===== src/rtl/mul_rr_sched_if.sv =====
// Bundle between the clients, the round-robin multiplier scheduler and the shared datapath.
// The master modport is the scheduler's view; the slave modport is the environment's view.
interface mul_rr_sched_if #(
  parameter int NREQ  = 4,
  parameter int WIDTH = 16
);
  logic [NREQ-1:0]       req;
  logic [NREQ*WIDTH-1:0] a_in;
  logic [NREQ*WIDTH-1:0] b_in;
  logic [NREQ-1:0]       gnt;
  logic [NREQ-1:0]       done;
  logic [WIDTH-1:0]      result;
  logic [WIDTH-1:0]      data_in;
  logic                  ldA;
  logic                  ldB;
  logic                  ldP;
  logic                  clrP;
  logic                  decB;
  logic                  eqz;
  logic [WIDTH-1:0]      prod;

  modport master (
    input  req, a_in, b_in, eqz, prod,
    output gnt, done, result, data_in, ldA, ldB, ldP, clrP, decB
  );

  modport slave (
    output req, a_in, b_in, eqz, prod,
    input  gnt, done, result, data_in, ldA, ldB, ldP, clrP, decB
  );
endinterface


===== src/rtl/mul_rr_sched.sv =====
// Round-robin scheduler/sequencer sharing one repeated-addition multiplier datapath.
// Optional macro MUL_OPSWAP_EN: load the larger operand into A so RUN lasts min(A,B)+1 cycles.
module mul_rr_sched #(
  parameter int NREQ  = 4,
  parameter int WIDTH = 16
) (
  input  logic          clk,
  input  logic          rst_n,
  mul_rr_sched_if.master bus
);
  localparam int IW = (NREQ > 1) ? $clog2(NREQ) : 1;
  localparam logic [NREQ-1:0] ONE_HOT0 = {{(NREQ-1){1'b0}}, 1'b1};

  typedef enum logic [2:0] {
    S_IDLE = 3'd0,
    S_LDA  = 3'd1,
    S_LDB  = 3'd2,
    S_RUN  = 3'd3,
    S_DONE = 3'd4
  } state_t;

  state_t           r_state;
  logic [NREQ-1:0]  r_gnt;
  logic [NREQ-1:0]  r_done;
  logic [WIDTH-1:0] r_result;
  logic [WIDTH-1:0] r_data;
  logic             r_ldA;
  logic             r_ldB;
  logic             r_clrP;
  logic [IW-1:0]    r_idx;
  logic [IW-1:0]    r_last;

  logic [IW-1:0]    w_win_idx;
  logic [IW-1:0]    w_cand;
  logic             w_win_vld;
  logic [IW-1:0]    w_sel_idx;
  logic [WIDTH-1:0] w_a_arr [NREQ];
  logic [WIDTH-1:0] w_b_arr [NREQ];
  logic [WIDTH-1:0] w_a;
  logic [WIDTH-1:0] w_b;
  logic [WIDTH-1:0] w_first;
  logic [WIDTH-1:0] w_second;

  for (genvar g = 0; g < NREQ; g++) begin : g_unpack
    assign w_a_arr[g] = bus.a_in[g*WIDTH +: WIDTH];
    assign w_b_arr[g] = bus.b_in[g*WIDTH +: WIDTH];
  end

  // Scan downward so the nearest set bit after r_last is the one left standing.
  always_comb begin
    w_win_idx = r_last;
    w_cand    = '0;
    for (int i = NREQ; i >= 1; i--) begin
      w_cand    = IW'((int'(r_last) + i) % NREQ);
      w_win_idx = bus.req[w_cand] ? w_cand : w_win_idx;
    end
  end

  assign w_win_vld = |bus.req;
  assign w_sel_idx = (r_state == S_IDLE) ? w_win_idx : r_idx;
  assign w_a       = w_a_arr[w_sel_idx];
  assign w_b       = w_b_arr[w_sel_idx];

`ifdef MUL_OPSWAP_EN
  assign w_first  = (w_a >= w_b) ? w_a : w_b;
  assign w_second = (w_a >= w_b) ? w_b : w_a;
`else
  assign w_first  = w_a;
  assign w_second = w_b;
`endif

  // Sequencer FSM with registered grant, done, result, operand bus and load strobes.
  always_ff @(posedge clk or negedge rst_n) begin
    if (!rst_n) begin
      r_state  <= S_IDLE;
      r_gnt    <= '0;
      r_done   <= '0;
      r_result <= '0;
      r_data   <= '0;
      r_ldA    <= 1'b0;
      r_ldB    <= 1'b0;
      r_clrP   <= 1'b0;
      r_idx    <= '0;
      r_last   <= IW'(NREQ - 1);
    end else begin
      case (r_state)
        S_IDLE: begin
          if (w_win_vld) begin
            r_gnt   <= ONE_HOT0 << w_win_idx;
            r_idx   <= w_win_idx;
            r_data  <= w_first;
            r_ldA   <= 1'b1;
            r_state <= S_LDA;
          end
        end
        S_LDA: begin
          r_ldA   <= 1'b0;
          r_ldB   <= 1'b1;
          r_clrP  <= 1'b1;
          r_data  <= w_second;
          r_state <= S_LDB;
        end
        S_LDB: begin
          r_ldB   <= 1'b0;
          r_clrP  <= 1'b0;
          r_data  <= '0;
          r_state <= S_RUN;
        end
        S_RUN: begin
          if (bus.eqz) begin
            r_result <= bus.prod;
            r_done   <= ONE_HOT0 << r_idx;
            r_state  <= S_DONE;
          end
        end
        S_DONE: begin
          r_done  <= '0;
          r_gnt   <= '0;
          r_last  <= r_idx;
          r_state <= S_IDLE;
        end
        default: begin
          r_state <= S_IDLE;
          r_gnt   <= '0;
          r_done  <= '0;
          r_data  <= '0;
          r_ldA   <= 1'b0;
          r_ldB   <= 1'b0;
          r_clrP  <= 1'b0;
        end
      endcase
    end
  end

  assign bus.gnt     = r_gnt;
  assign bus.done    = r_done;
  assign bus.result  = r_result;
  assign bus.data_in = r_data;
  assign bus.ldA     = r_ldA;
  assign bus.ldB     = r_ldB;
  assign bus.clrP    = r_clrP;
  // Add/decrement follow eqz directly so the final RUN cycle adds nothing.
  assign bus.ldP     = (r_state == S_RUN) & ~bus.eqz;
  assign bus.decB    = (r_state == S_RUN) & ~bus.eqz;
endmodule

===== src/flat_wrapper.sv =====
// flat-port wrapper written by rule: the top's interface ports become plain ports
module mul_rr_sched_flat 
#(
  parameter int NREQ  = 4,
  parameter int WIDTH = 16
)
  (clk, rst_n, bus_req, bus_a_in, bus_b_in, bus_eqz, bus_prod, bus_gnt, bus_done, bus_result, bus_data_in, bus_ldA, bus_ldB, bus_ldP, bus_clrP, bus_decB);
  mul_rr_sched_if #(.NREQ(NREQ), .WIDTH(WIDTH)) bus_i ();
  input  logic clk;
  input  logic rst_n;
  input wire logic [$bits(bus_i.req)-1:0] bus_req;
  input wire logic [$bits(bus_i.a_in)-1:0] bus_a_in;
  input wire logic [$bits(bus_i.b_in)-1:0] bus_b_in;
  input wire logic [$bits(bus_i.eqz)-1:0] bus_eqz;
  input wire logic [$bits(bus_i.prod)-1:0] bus_prod;
  output wire logic [$bits(bus_i.gnt)-1:0] bus_gnt;
  output wire logic [$bits(bus_i.done)-1:0] bus_done;
  output wire logic [$bits(bus_i.result)-1:0] bus_result;
  output wire logic [$bits(bus_i.data_in)-1:0] bus_data_in;
  output wire logic [$bits(bus_i.ldA)-1:0] bus_ldA;
  output wire logic [$bits(bus_i.ldB)-1:0] bus_ldB;
  output wire logic [$bits(bus_i.ldP)-1:0] bus_ldP;
  output wire logic [$bits(bus_i.clrP)-1:0] bus_clrP;
  output wire logic [$bits(bus_i.decB)-1:0] bus_decB;
  assign bus_i.req = bus_req;
  assign bus_i.a_in = bus_a_in;
  assign bus_i.b_in = bus_b_in;
  assign bus_i.eqz = bus_eqz;
  assign bus_i.prod = bus_prod;
  assign bus_gnt = bus_i.gnt;
  assign bus_done = bus_i.done;
  assign bus_result = bus_i.result;
  assign bus_data_in = bus_i.data_in;
  assign bus_ldA = bus_i.ldA;
  assign bus_ldB = bus_i.ldB;
  assign bus_ldP = bus_i.ldP;
  assign bus_clrP = bus_i.clrP;
  assign bus_decB = bus_i.decB;
  mul_rr_sched #(.NREQ(NREQ), .WIDTH(WIDTH)) u_core (.clk(clk), .rst_n(rst_n), .bus(bus_i));
endmodule

===== config.mk =====
export PLATFORM = asap7
export DESIGN_NAME = mul_rr_sched_flat
export DESIGN_NICKNAME = d
export VERILOG_FILES = /design/src/rtl/mul_rr_sched_if.sv /design/src/rtl/mul_rr_sched.sv /design/src/flat_wrapper.sv
export SDC_FILE = /design/constraint.sdc
export NUM_CORES = 1
export LEC_CHECK = 0
export BUFFER_PORTS_ARGS = -buffer_cell BUFx2_ASAP7_75t_R
export CORE_MARGIN = 3
export CORE_UTILIZATION = 30
export CORNER = BC
export DETAILED_ROUTE_END_ITERATION = 8
export GPL_TIMING_DRIVEN = 0
export HOLD_SLACK_MARGIN = 8.0
export MAX_ROUTING_LAYER = M5
export PLACE_DENSITY = 0.59
export SYNTH_ARGS = -nofsm -noshare
export SYNTH_HDL_FRONTEND = slang
export SYNTH_SLANG_ARGS = --single-unit

===== constraint.sdc =====
# times in ps, capacitances in fF
create_clock -name clk -period 470 [get_ports clk]
set_clock_uncertainty 15 [all_clocks]
set_input_delay 94 -clock clk [delete_from_list [all_inputs] [get_ports clk]]
set_output_delay 94 -clock clk [all_outputs]
set_load 1 [all_outputs]

== After elaboration in Yosys (flattened, before gate mapping) ==
Index checks and enable logic that the tools add are counted.

* Bits in registers: 49
* Bits of input ports: 151
* Output and inout port bits: 45
* Logic and storage cells: 78

* Add/sub/neg operators: 4
* Magnitude comparators: 5
* Equal/unequal tests: 6
* Shifts and indexed selects: 2
* Muxes and demuxes: 31
* Bitwise logic cells: 7
* Reductions and logical operators: 14

{| class="wikitable"
|+ Operators by type and width
! kind !! number
|-
| $mux W16 || 5
|-
| $bmux W16 S2 || 2
|-
| $pmux W16 S3 || 1
|-
| $pmux W4 S2 || 2
|-
| $reduce_and A2 Y1 || 7
|-
| $lt A2 B3 Y1 const B || 4
|-
| $pmux W3 S4 || 1
|-
| $reduce_or A3 Y1 || 4
|-
| $mux W2 || 5
|-
| $bmux W1 S2 || 4
|-
| $mux W4 || 2
|-
| $shl A1 B2 Y4 const A || 2
|-
| $eq A3 B2 Y1 const B || 2
|-
| $mux W3 || 2
|-
| $mux W1 || 5
|-
| $not A1 Y1 || 5
|-
| $add A2 B1 Y2 const B || 2
|-
| $add A2 B2 Y2 const B || 2
|-
| $pmux W1 S2 || 2
|-
| $reduce_or A4 Y1 || 1
|-
| $eq A3 B1 Y1 const B || 1
|-
| $eq A3 B3 Y1 const B || 1
|-
| $ge A3 B3 Y1 const B || 1
|-
| $logic_not A3 Y1 || 1
|-
| 5 further kinds || 5
|}

== Depth between registers and ports, before layout ==
Gate-level depths: netlist of the first run.

* Word-level depth: 14
* Depth in mapped cells: 9
* Gate-level depth less buffers: 7

== Worst setup path before layout of the first run ==
No wires, ideal clock.

* Path kind: input-to-reg
* Start point: input port bus_req[3]
* End point: register u_core.r_data[10], in the netlist u_core.bus.data_in[10]
* Library setup time: 14.9 ps
* Arrival: 243.8 ps
* Required time: 440.1 ps
* Path slack: 196.3 ps
* Stages on the path: 9
* Path buffers: 2
* Cells stage by stage: NAND2x1 OA211x2 AO21x2 OAI21x1 BUFx3 BUFx3 AOI21x1 AOI221x1 AO221x1

* Word-level cells in the longest chain between the ends: 13
* Elaborated cells on any way between the ends: 25
* Those cells by class: eq/ne (1); mux (21); bitwise (1); reduce/logical (2)

{| class="wikitable"
|+ RTL lines
! item !! line !! source
|-
| from (decl) || flat_wrapper.sv:11 || <nowiki>input wire logic [$bits(bus_i.req)-1:0] bus_req;</nowiki>
|-
| $bmux W1 S2 || mul_rr_sched.sv:55 || <nowiki>w_win_idx = bus.req[w_cand] ? w_cand : w_win_idx;</nowiki>
|-
| $mux W1 (implied by the code) || mul_rr_sched.sv:55 ||
|-
| $mux W2 (4 in series) || mul_rr_sched.sv:55 ||
|-
| $mux W2 || mul_rr_sched.sv:60 || <nowiki>assign w_sel_idx = (r_state == S_IDLE) ? w_win_idx : r_idx;</nowiki>
|-
| $not A2 Y3 (implied by the code) || mul_rr_sched.sv:61, mul_rr_sched.sv:62 ||
|-
| $bmux W16 S2 || mul_rr_sched.sv:61 || <nowiki>assign w_a = w_a_arr[w_sel_idx];</nowiki>
|-
| $mux W16 (implied by the code) (2 in series) || mul_rr_sched.sv:61 ||
|-
| $mux W16 || mul_rr_sched.sv:88 || <nowiki>if (w_win_vld) begin</nowiki>
|-
| $pmux W16 S3 || mul_rr_sched.sv:86 || <nowiki>case (r_state)</nowiki>
|-
| to (signal assigned) || mul_rr_sched.sv:91 || <nowiki>r_data <= w_first;</nowiki>
|-
| to (signal assigned) || mul_rr_sched.sv:100 || <nowiki>r_data <= w_second;</nowiki>
|-
| to (decl) || mul_rr_sched.sv:26 || <nowiki>logic [WIDTH-1:0] r_data;</nowiki>
|}

Several ways; a longest one is shown, not always the timed one. The select of a mux whose other input is x is not followed.
A chain may end at the register's enable or synchronous reset.

== Worst setup path in the final report of the first run ==
* Start point: register u_core.r_state[2]
* End point: output port bus_ldP

* Word-level cells in the longest chain between the ends: 2

{| class="wikitable"
|+ RTL lines
! item !! line !! source
|-
| from (decl) || mul_rr_sched.sv:22 || <nowiki>state_t r_state;</nowiki>
|-
| from (signal assigned) || mul_rr_sched.sv:75 || <nowiki>r_state <= S_IDLE;</nowiki>
|-
| from (signal assigned) || mul_rr_sched.sv:93 || <nowiki>r_state <= S_LDA;</nowiki>
|-
| from (signal assigned) || mul_rr_sched.sv:101 || <nowiki>r_state <= S_LDB;</nowiki>
|-
| $eq A3 B2 Y1 || mul_rr_sched.sv:143 || <nowiki>assign bus.ldP = (r_state == S_RUN) & ~bus.eqz;</nowiki>
|-
| $and A1 B1 Y1 || mul_rr_sched.sv:143 ||
|-
| to (decl) || flat_wrapper.sv:22 || <nowiki>output wire logic [$bits(bus_i.ldP)-1:0] bus_ldP;</nowiki>
|}

Every way passes these cells.

==> flow_metrics.py, run 1 <==
metrics = {
    "power_and_ir_drop": {
        "p_int_uw": 760,
        "combPwrFrac_pct": 72.2,
        "peakVddDrop_mv": 5.57,
        "seqPwrFrac_pct": 21.1,
        "p_sw_share_pct": 45.7,
        "leakage_uw": 0.0342,
        "clkPwrFrac_pct": 6.7,
        "cellPowerDensity_nw_per_um2": 18500,
        "p_switching_uw": 640,
    },
    "placed_design": {
        "dpl_cell_area_um2": 74.8,
        "pre_cts_ws_ps": 160,
        "routabilityCongestion": 0.599,
        "hpwl_um": 1810,
        "io_buffers": 195,
    },
    "synth": {
        "synth.ff_latch_count": 49,
        "ys_types": 33,
        "synth_top_flop_cell": "DFFASRHQNx1",
        "syn_area_per_cell_um2": 0.137,
        "ys_seq_area_share_pct": 33.4,
        "syn_area_um2": 55.6,
        "synth_cells": 407,
        "async_reset_ff_share_pct": 100,
        "ys_warn_count": 1,
    },
    "clock_network": {
        "clock-root-buffer": "BUFx4",
        "cts_tree": "done",
        "clk_latency_ps": 47,
        "numCtsBuffers": 5,
        "htree_levels": 2,
        "clk_pin_slew_ps": 25,
        "cts_sinks": 49,
        "cts_buffer_depth": 2,
        "hold_buffers": 0,
        "cts_resized": 0,
        "cts_setup_buffers": 0,
    },
    "floorplanning": {
        "rows": 49,
        "die_area_um2": 385,
        "die_width_um": 19.6,
        "core_um2": 179,
        "die_h_um": 19.6,
        "start_util_pct": 31.0,
        "ios": 196,
    },
    "global_routing": {
        "grt_pass1_wl_um": 2970,
        "groute.usage.overall_pct": 8.13,
        "grt_pass1_vias": 4847,
        "grt_max_degree": 50,
        "overflow": 0,
    },
    "detailed_routing": {
        "drtIter0Drc": 95,
        "vias": 5034,
        "drt_pass1_iterations": 4,
        "wl_per_cell_um": 2.72,
        "ant_nets": 0,
        "wl_um": 2060,
        "drc": 0,
        "viasPerCell": 6.66,
    },
    "worst_setup_path": {
        "r2r-start": "u_core.r_last[0]",
        "path_class": "reg2out",
        "crit_fanout": 6,
        "crit_arrival_ps": 202,
        "cp.buffers_inverters": 3,
        "reg2reg_to": "u_core.bus.data_in[9]",
        "r2r_slack_ps": 211,
        "cp-start-kind": "register",
        "crit_chain": "INVx1 > OR3x1 > NOR2x1 > BUFx2 > BUFx2",
        "ff2ff_path_depth": 9,
        "crit_slowest_cell": "DFFASRHQNx1",
        "worstSetupEndpointType": "primary output",
        "critPathTopFamily": "flip-flops",
        "required_ps": 361,
        "cpMostUsedCell": "BUFx2",
        "max_stage_delay_ps": 58,
    },
    "run_status": {
        "status": "complete, no violations",
    },
    "finish": {
        "antenna_cells": 0,
        "drive_gt1_share_pct": 49.1,
        "final_nets": 808,
        "final_area_um2": 75.8,
        "syn_to_final_growth_pct": 36.4,
    },
    "timing": {
        "setup_violations": 0,
        "setup_ws_ps": 159,
        "slew_violations": 0,
        "max-slew-margin-rel_pct": 40.1,
        "period_minus_slack_ps": 311,
        "rsz0062_at_grt": "no",
        "tightest_slew_ps": 192,
        "fmax_mhz": 3210,
        "timing.final.crit_share_pct": 66.2,
        "fin_setup_tns_ps": 0,
        "hold_viol_final": 0,
    },
    "job": {
        "max_cap_violations": 0,
    },
    "hold_path": {
        "min_path_cells": 1,
        "hold_start": "u_core.bus.gnt[3]",
        "hold_path_class": "reg2reg",
        "hold_path_end": "u_core.bus.gnt[3]",
    },
}
cell type report:
class / instances / area, um2
repair buffers: 195 / 14.2
clock buffers: 5 / 0.510
well taps: 98 / 2.86
clock inverters: 3 / 0.554
tie cells: 49 / 2.14
multi-input cells: 268 / 31.5
fillers: 920 / 104
inverters: 54 / 2.38
plain buffers: 35 / 3.05
flip-flops and latches: 49 / 18.6
per-stage QoR:
stage	total power, uW	util [%]	cells	hold slack, ps
after floorplan	1100	-	455	21.9
final	1400	42.3	756	23.9
after CTS	1410	42.3	756	24.6
after detailed placement	1320	41.7	748	23.6
after global routing	1460	42.3	756	25.2
after global placement	1310	41.7	748	23.1
cell usage after synthesis, drive strengths merged (2+ instances only):
cell type,number,area share (%)
OAI22,3,0.79
OA21,8,1.5
AND3,2,0.52
OA211,3,0.63
AND2,37,5.8
AO21,54,8.5
AOI221,17,6.2
NOR2,20,3.3
AO221,16,4.2
NAND2,23,3.6
OA22,16,4.2
OR3,5,0.79
OAI21,19,4.0
AO32,4,0.84
DFFASRHQN,49,33
INV,54,4.3
BUF,35,5.5
AOI21,18,3.8
OR4,2,0.37
AO211,16,6.7
registers in the layout (all words and copies together), names as in the netlist:
signal              cells
u_core.bus.ldB          1
u_core.r_last           2
u_core.r_idx            2
u_core.bus.gnt          4
u_core.r_state          3
u_core.bus.done         4
u_core.bus.data_in     16
u_core.bus.ldA          1
u_core.bus.result      16
power groups by stage:
stage	sequential (uW)	clock, uW	combinational, uW
after floorplan	294	0	808
after global placement	299	0	1010
after detailed placement	300	0	1020
after CTS	296	96.6	1020
after global routing	300	101	1060
final	295	94.0	1010
kinds of logic (layout without fill, tap and decap cells):
family	count (synthesis)	in the layout	share of synthesized area, %
buffers and inverters	89	292	9.76
AND/OR/NAND/NOR	93	93	15.1
AO/OA/AOI/OAI	175	175	41.6
flip-flops	49	49	33.4
other	1	49	0.0787
cell usage in the layout (no fill, tap or decap), drive strengths merged, types with 2 or more instances in the layout:
cell type    n
AND2        37
AND3         2
AO21        54
AO211       16
AO221       16
AO32         4
AOI21       18
AOI221      17
BUF        235
DFFASRHQN   49
INV         56
NAND2       23
NOR2        20
OA21         8
OA211        3
OA22        16
OAI21       19
OAI22        3
OR3          5
OR4          2
TIEHI       49
routing by layer:
layer | vias to the layer above | part of all wire [%] | GRT usage [%] | routed length [um]
M1 | 1888 | - | - | -
M2 | 2675 | 38 | 13.6 | 790
M3 | 377 | 38 | 10.3 | 778
M4 | 94 | 14 | 3.58 | 289
M5 | 0 | 9.7 | 3.52 | 199
M6 | 0 | 0 | - | 0
M7 | - | 0 | - | 0
worst max path at each step:
stage                       from                      to  slack [ps]  depth (start not counted)
2_1_floorplan         bus_req[3]  u_core.bus.data_in[10]         196                          9
3_3_place_gp          bus_req[3]   u_core.bus.data_in[8]         164                         10
3_5_place_dp          bus_req[3]  u_core.bus.data_in[12]         160                          9
4_1_cts        u_core.r_state[2]                 bus_ldP         158                          5
5_1_grt        u_core.r_state[2]                 bus_ldP         147                          5
6_report       u_core.r_state[2]                 bus_ldP         159                          5
Power figures use the tool's default switching activity.
==> inputs of run 2 (changes only) <==
Clock period 470 ps to 290 ps, I/O delays scaled along.
==> run 2 against run 1 <==
Effect of this change:
- wire length is 0.15% higher
- critical path type unchanged
- register-to-register slack worse by 180 ps
- largest cell class unchanged
- via count is 1.5% higher
- final cell count is 2.1% higher
==> flow_metrics.py, run 2 (same netlist as run 1, synthesis figures left out) <==
metrics = {
    "timing": {
        "slew_violations": 0,
        "max-slew-margin-rel_pct": 40.4,
        "rsz0062_at_grt": "no",
        "fin_setup_tns_ps": 0,
        "setup_violations": 0,
        "period_minus_slack_ps": 273,
        "fmax_mhz": 3660,
        "timing.final.crit_share_pct": 94.2,
        "tightest_slew_ps": 191,
        "hold_viol_final": 0,
        "holdWs_ps": 16.4,
    },
    "detailed_routing": {
        "drt_pass1_iterations": 4,
        "ant_nets": 0,
        "wl_m4_um": 288,
        "wl_m3_um": 787,
        "wl_per_cell_um": 2.67,
        "m2_length_um": 786,
        "vias": 5108,
        "drc": 0,
        "wl_um": 2060,
        "viasPerCell": 6.62,
        "drtIter0Drc": 88,
    },
    "clock_network": {
        "clk_latency_ps": 45,
        "cts_tree": "done",
        "clk_pin_slew_ps": 27,
        "htree_levels": 2,
        "cts_sinks": 49,
        "clock-root-buffer": "BUFx4",
        "cts_buffer_depth": 2,
        "numCtsBuffers": 5,
    },
    "finish": {
        "syn_to_final_growth_pct": 38.5,
        "antenna_cells": 0,
        "final_util_pct": 42.9,
        "drive_gt1_share_pct": 50.3,
        "layout_common_cells": "BUFx2 (230), INVx1 (53), AO21x1 (53)",
        "final_common_cell": "BUFx2",
        "final_nets": 824,
    },
    "floorplanning": {
        "core_um2": 179,
        "start_util_pct": 31.0,
        "die_h_um": 19.6,
        "rows": 49,
        "ios": 196,
        "die_area_um2": 385,
        "die_width_um": 19.6,
    },
    "hold_path": {
        "hold_start": "bus_prod[7]",
        "hold_path_class": "in2reg",
    },
    "worst_setup_path": {
        "r2r-start": "u_core.r_last[0]",
        "crit_fanout": 6,
        "crit_chain": "INVx1 > OR3x1 > NOR2x1 > BUFx2 > BUFx2",
        "critPathTopFamily": "flip-flops",
        "worstSetupEndpointType": "primary output",
        "crit_slowest_cell": "DFFASRHQNx1",
        "cp.buffers_inverters": 3,
        "required_ps": 217,
        "cpMostUsedCell": "BUFx2",
        "path_class": "reg2out",
        "max_stage_delay_ps": 58,
        "cp-start-kind": "register",
        "cp-startpoint": "u_core.r_state[2]",
        "crit_arrival_ps": 200,
    },
    "placed_design": {
        "routabilityCongestion": 0.599,
        "io_buffers": 195,
        "hpwl_um": 1810,
    },
    "global_routing": {
        "groute.usage.overall_pct": 8.16,
        "overflow": 0,
        "grt_max_degree": 50,
        "grt_pass1_vias": 4929,
        "grt_pass1_wl_um": 2990,
    },
    "job": {
        "max_cap_violations": 0,
    },
    "power_and_ir_drop": {
        "peakVddDrop_mv": 9.02,
        "leakage_uw": 0.0349,
        "cellPowerDensity_nw_per_um2": 29500,
    },
    "run_status": {
        "status": "complete, no violations",
    },
}
run 2: timing repair:
action,in CTS,in global routing
setup buffers,0,0
hold buffers,16,0
hold endpoints to repair,16,0
gates resized for setup,0,0
setup endpoints to repair,0,0
run 2: final cells by class:
type | instances | area [um2]
buffer | 35 | 3.05
clock buffer | 5 | 0.510
clock inverter | 3 | 0.554
fill | 918 | 102
inverter | 54 | 2.38
multi-input combinational | 268 | 31.5
sequential | 49 | 18.6
tap | 98 | 2.86
tie | 49 | 2.14
timing repair buffer | 211 | 15.4
run 2: stage by stage:
stage / instances / total power [uW] / area (um2) / setup slack [ps]
after floorplan: 455 / 1790 / 57.7 / 52.3
after global placement: 748 / 2120 / 74.8 / 19.9
after detailed placement: 748 / 2130 / 74.8 / 16.3
after CTS: 772 / 2290 / 77.0 / 14.2
after global routing: 772 / 2380 / 77.0 / 5.33
final: 772 / 2270 / 77.0 / 16.7
run 2: tightest hold or removal path: stages:
cell and delay [ps]:
BUFx2 10, BUFx2 12, AO21x1 14
run 2: final timing paths:
check | endpoint | slack, ps | cells after the start
min in group asynchronous | u_core.bus.data_in[2] | 20 | 1
max in group asynchronous | u_core.r_last[0] | 169 | 1
worst max-delay path | bus_ldP | 17 | 5
worst min-delay path | u_core.bus.result[7] | 16 | 3
worst max register to register | u_core.bus.data_in[9] | 31 | 9
worst min register to register | u_core.bus.gnt[3] | 24 | 1
run 2: metal layers:
layer | track usage, % | vias to the layer above | share of wire, %
M2 | 13.6 | 2710 | 38
M1 | - | 1920 | -
M5 | 3.52 | 0 | 9.7
M6 | - | 0 | 0
M4 | 3.46 | 90 | 14
M3 | 10.5 | 388 | 38
M7 | - | - | 0
run 2: report_power, final:
part           total, uW  switching (uW)  internal, uW  leakage, uW
clock                152            99.9          52.1     0.000659
combinational       1640             865           776       0.0287
sequential           478            72.3           406      0.00549
total               2270            1040          1230       0.0349
==> inputs of run 3 (changes only) <==
==> constraint.sdc (replaced) <==
# times in ps, capacitances in fF
create_clock -name clk -period 290 [get_ports clk]
set_clock_uncertainty 15 [all_clocks]
set_input_delay 87 -clock clk [delete_from_list [all_inputs] [get_ports clk]]
set_output_delay 87 -clock clk [all_outputs]
set_load 1 [all_outputs]
==> run 3 against run 2 <==
Effect of this change:
- clock power is essentially flat
- register-to-register slack worse by 4 ps
- combinational power is essentially flat
- via count down 0.94%
- highest routed layer unchanged
==> flow_metrics.py, run 3 (same netlist as run 1, synthesis figures left out) <==
metrics = {
    "finish": {
        "syn_to_final_growth_pct": 37.0,
        "final_nets": 811,
        "drive_gt1_share_pct": 49.6,
        "layout_common_cells": "BUFx2 (214), AO21x1 (53), INVx1 (52)",
        "final_common_cell": "BUFx2",
        "nFillCells": 924,
        "antenna_cells": 0,
    },
    "floorplanning": {
        "die_width_um": 19.6,
        "die_area_um2": 385,
        "start_util_pct": 31.0,
        "ios": 196,
        "die_h_um": 19.6,
        "rows": 49,
        "core_um2": 179,
    },
    "hold_path": {
        "min_path_cells": 1,
        "hold_path_class": "reg2reg",
    },
    "clock_network": {
        "numCtsBuffers": 5,
        "hold_buffers": 0,
        "clk_latency_ps": 47,
        "clk_pin_slew_ps": 25,
        "cts_tree": "done",
        "htree_levels": 2,
        "cts_buffer_depth": 2,
        "cts_sinks": 49,
        "clock-root-buffer": "BUFx4",
    },
    "worst_setup_path": {
        "crit_fanout": 3,
        "cp.buffers_inverters": 3,
        "max_stage_delay_ps": 49,
        "cp-start-kind": "register",
        "crit_slowest_cell": "DFFASRHQNx1",
        "cpMostUsedCell": "BUFx2",
        "crit_chain": "BUFx6f > OR3x2 > NOR2x1 > BUFx2 > BUFx2",
        "critPathTopFamily": "flip-flops",
        "worstSetupEndpointType": "primary output",
        "ff2ff_path_depth": 10,
        "path_class": "reg2out",
        "required_ps": 188,
        "crit_arrival_ps": 181,
        "cp.depth": 5,
    },
    "global_routing": {
        "grt_pass1_wl_um": 2970,
        "groute.usage.overall_pct": 8.14,
        "grt_max_degree": 50,
        "overflow": 0,
        "grt_pass1_vias": 4865,
    },
    "power_and_ir_drop": {
        "leakage_uw": 0.0345,
        "peakVddDrop_mv": 8.98,
        "cellPowerDensity_nw_per_um2": 29900,
        "totalPowerFinal_uw": 2280,
    },
    "run_status": {
        "status": "complete, no violations",
    },
    "timing": {
        "rsz0062_at_grt": "no",
        "fmax_mhz": 3530,
        "tightest_slew_ps": 193,
        "period_minus_slack_ps": 283,
        "setup_violations": 0,
        "timing.final.crit_share_pct": 97.6,
        "max-slew-margin-rel_pct": 39.7,
        "slew_violations": 0,
        "hold_viol_final": 0,
        "fin_setup_tns_ps": 0,
    },
    "detailed_routing": {
        "drtIter0Drc": 93,
        "drc": 0,
        "wl_per_cell_um": 2.72,
        "vias": 5060,
        "wl_um": 2060,
        "viasPerCell": 6.67,
        "wl_m3_um": 783,
        "wl_m4_um": 296,
        "m2_length_um": 783,
        "drt_pass1_iterations": 4,
        "ant_nets": 0,
    },
    "job": {
        "max_cap_violations": 0,
    },
    "placed_design": {
        "hpwl_um": 1810,
        "routabilityCongestion": 0.599,
        "io_buffers": 195,
    },
}
## run 3: cell type report
class / instances / area (um2) / area share [%]
Clock buffer: 5 / 0.510 / 0.670
Sequential cell: 49 / 18.6 / 24.4
Multi-Input combinational cell: 268 / 31.6 / 41.4
Inverter: 54 / 2.39 / 3.14
Tap cell: 98 / 2.86 / 3.75
Clock inverter: 3 / 0.554 / 0.727
Tie cell: 49 / 2.14 / 2.81
Buffer: 35 / 3.11 / 4.08
Timing Repair Buffer: 198 / 14.5 / 19.0
## run 3: path summary, 6_finish.rpt
| kind | from | endpoint | slack [ps] |
|---|---|---|---|
| max | u_core.r_state[1] | bus_ldP | 7 |
| min reg2reg | u_core.bus.gnt[3] | u_core.bus.gnt[3] | 24 |
| min in group asynchronous | rst_n | u_core.bus.data_in[2] | 49 |
| max in group asynchronous | rst_n | u_core.r_last[0] | 140 |
| max reg2reg | u_core.r_state[1] | u_core.bus.data_in[9] | 28 |
| min | u_core.bus.gnt[3] | u_core.bus.gnt[3] | 24 |
## run 3: through the flow
step           hold WS (ps)  util (%)  worst slack [ps]  area [um2]  instances
3_3_place_gp           23.1      41.7             -9.09        74.8        748
5_1_grt                25.2      42.5             0.380        76.2        759
2_1_floorplan          21.9         -              23.3        57.7        455
3_5_place_dp           23.6      41.7             -12.7        74.8        748
4_1_cts                24.6      42.4              4.22        76.1        758
6_report               24.0      42.5              7.04        76.2        759
## run 3: where the power goes
part,internal (uW),total (uW),switching [uW]
clock network,52.1,153,100
registers,406,477,70.5
logic,785,1650,867
total,1240,2280,1040
## run 3: layer usage
| layer | track usage [%] | part of all wire, % |
|---|---|---|
| M6 | - | 0 |
| M5 | 3.50 | 9.6 |
| M4 | 3.43 | 14 |
| M3 | 10.4 | 38 |
| M7 | - | 0 |
| M2 | 13.7 | 38 |
## run 3: what timing repair did
action                                  4_1_cts  5_1_grt
endpoints found under the setup margin        2        1
resized for setup                             2        1
hold endpoints to repair                      0        0
setup buffers                                 2        1
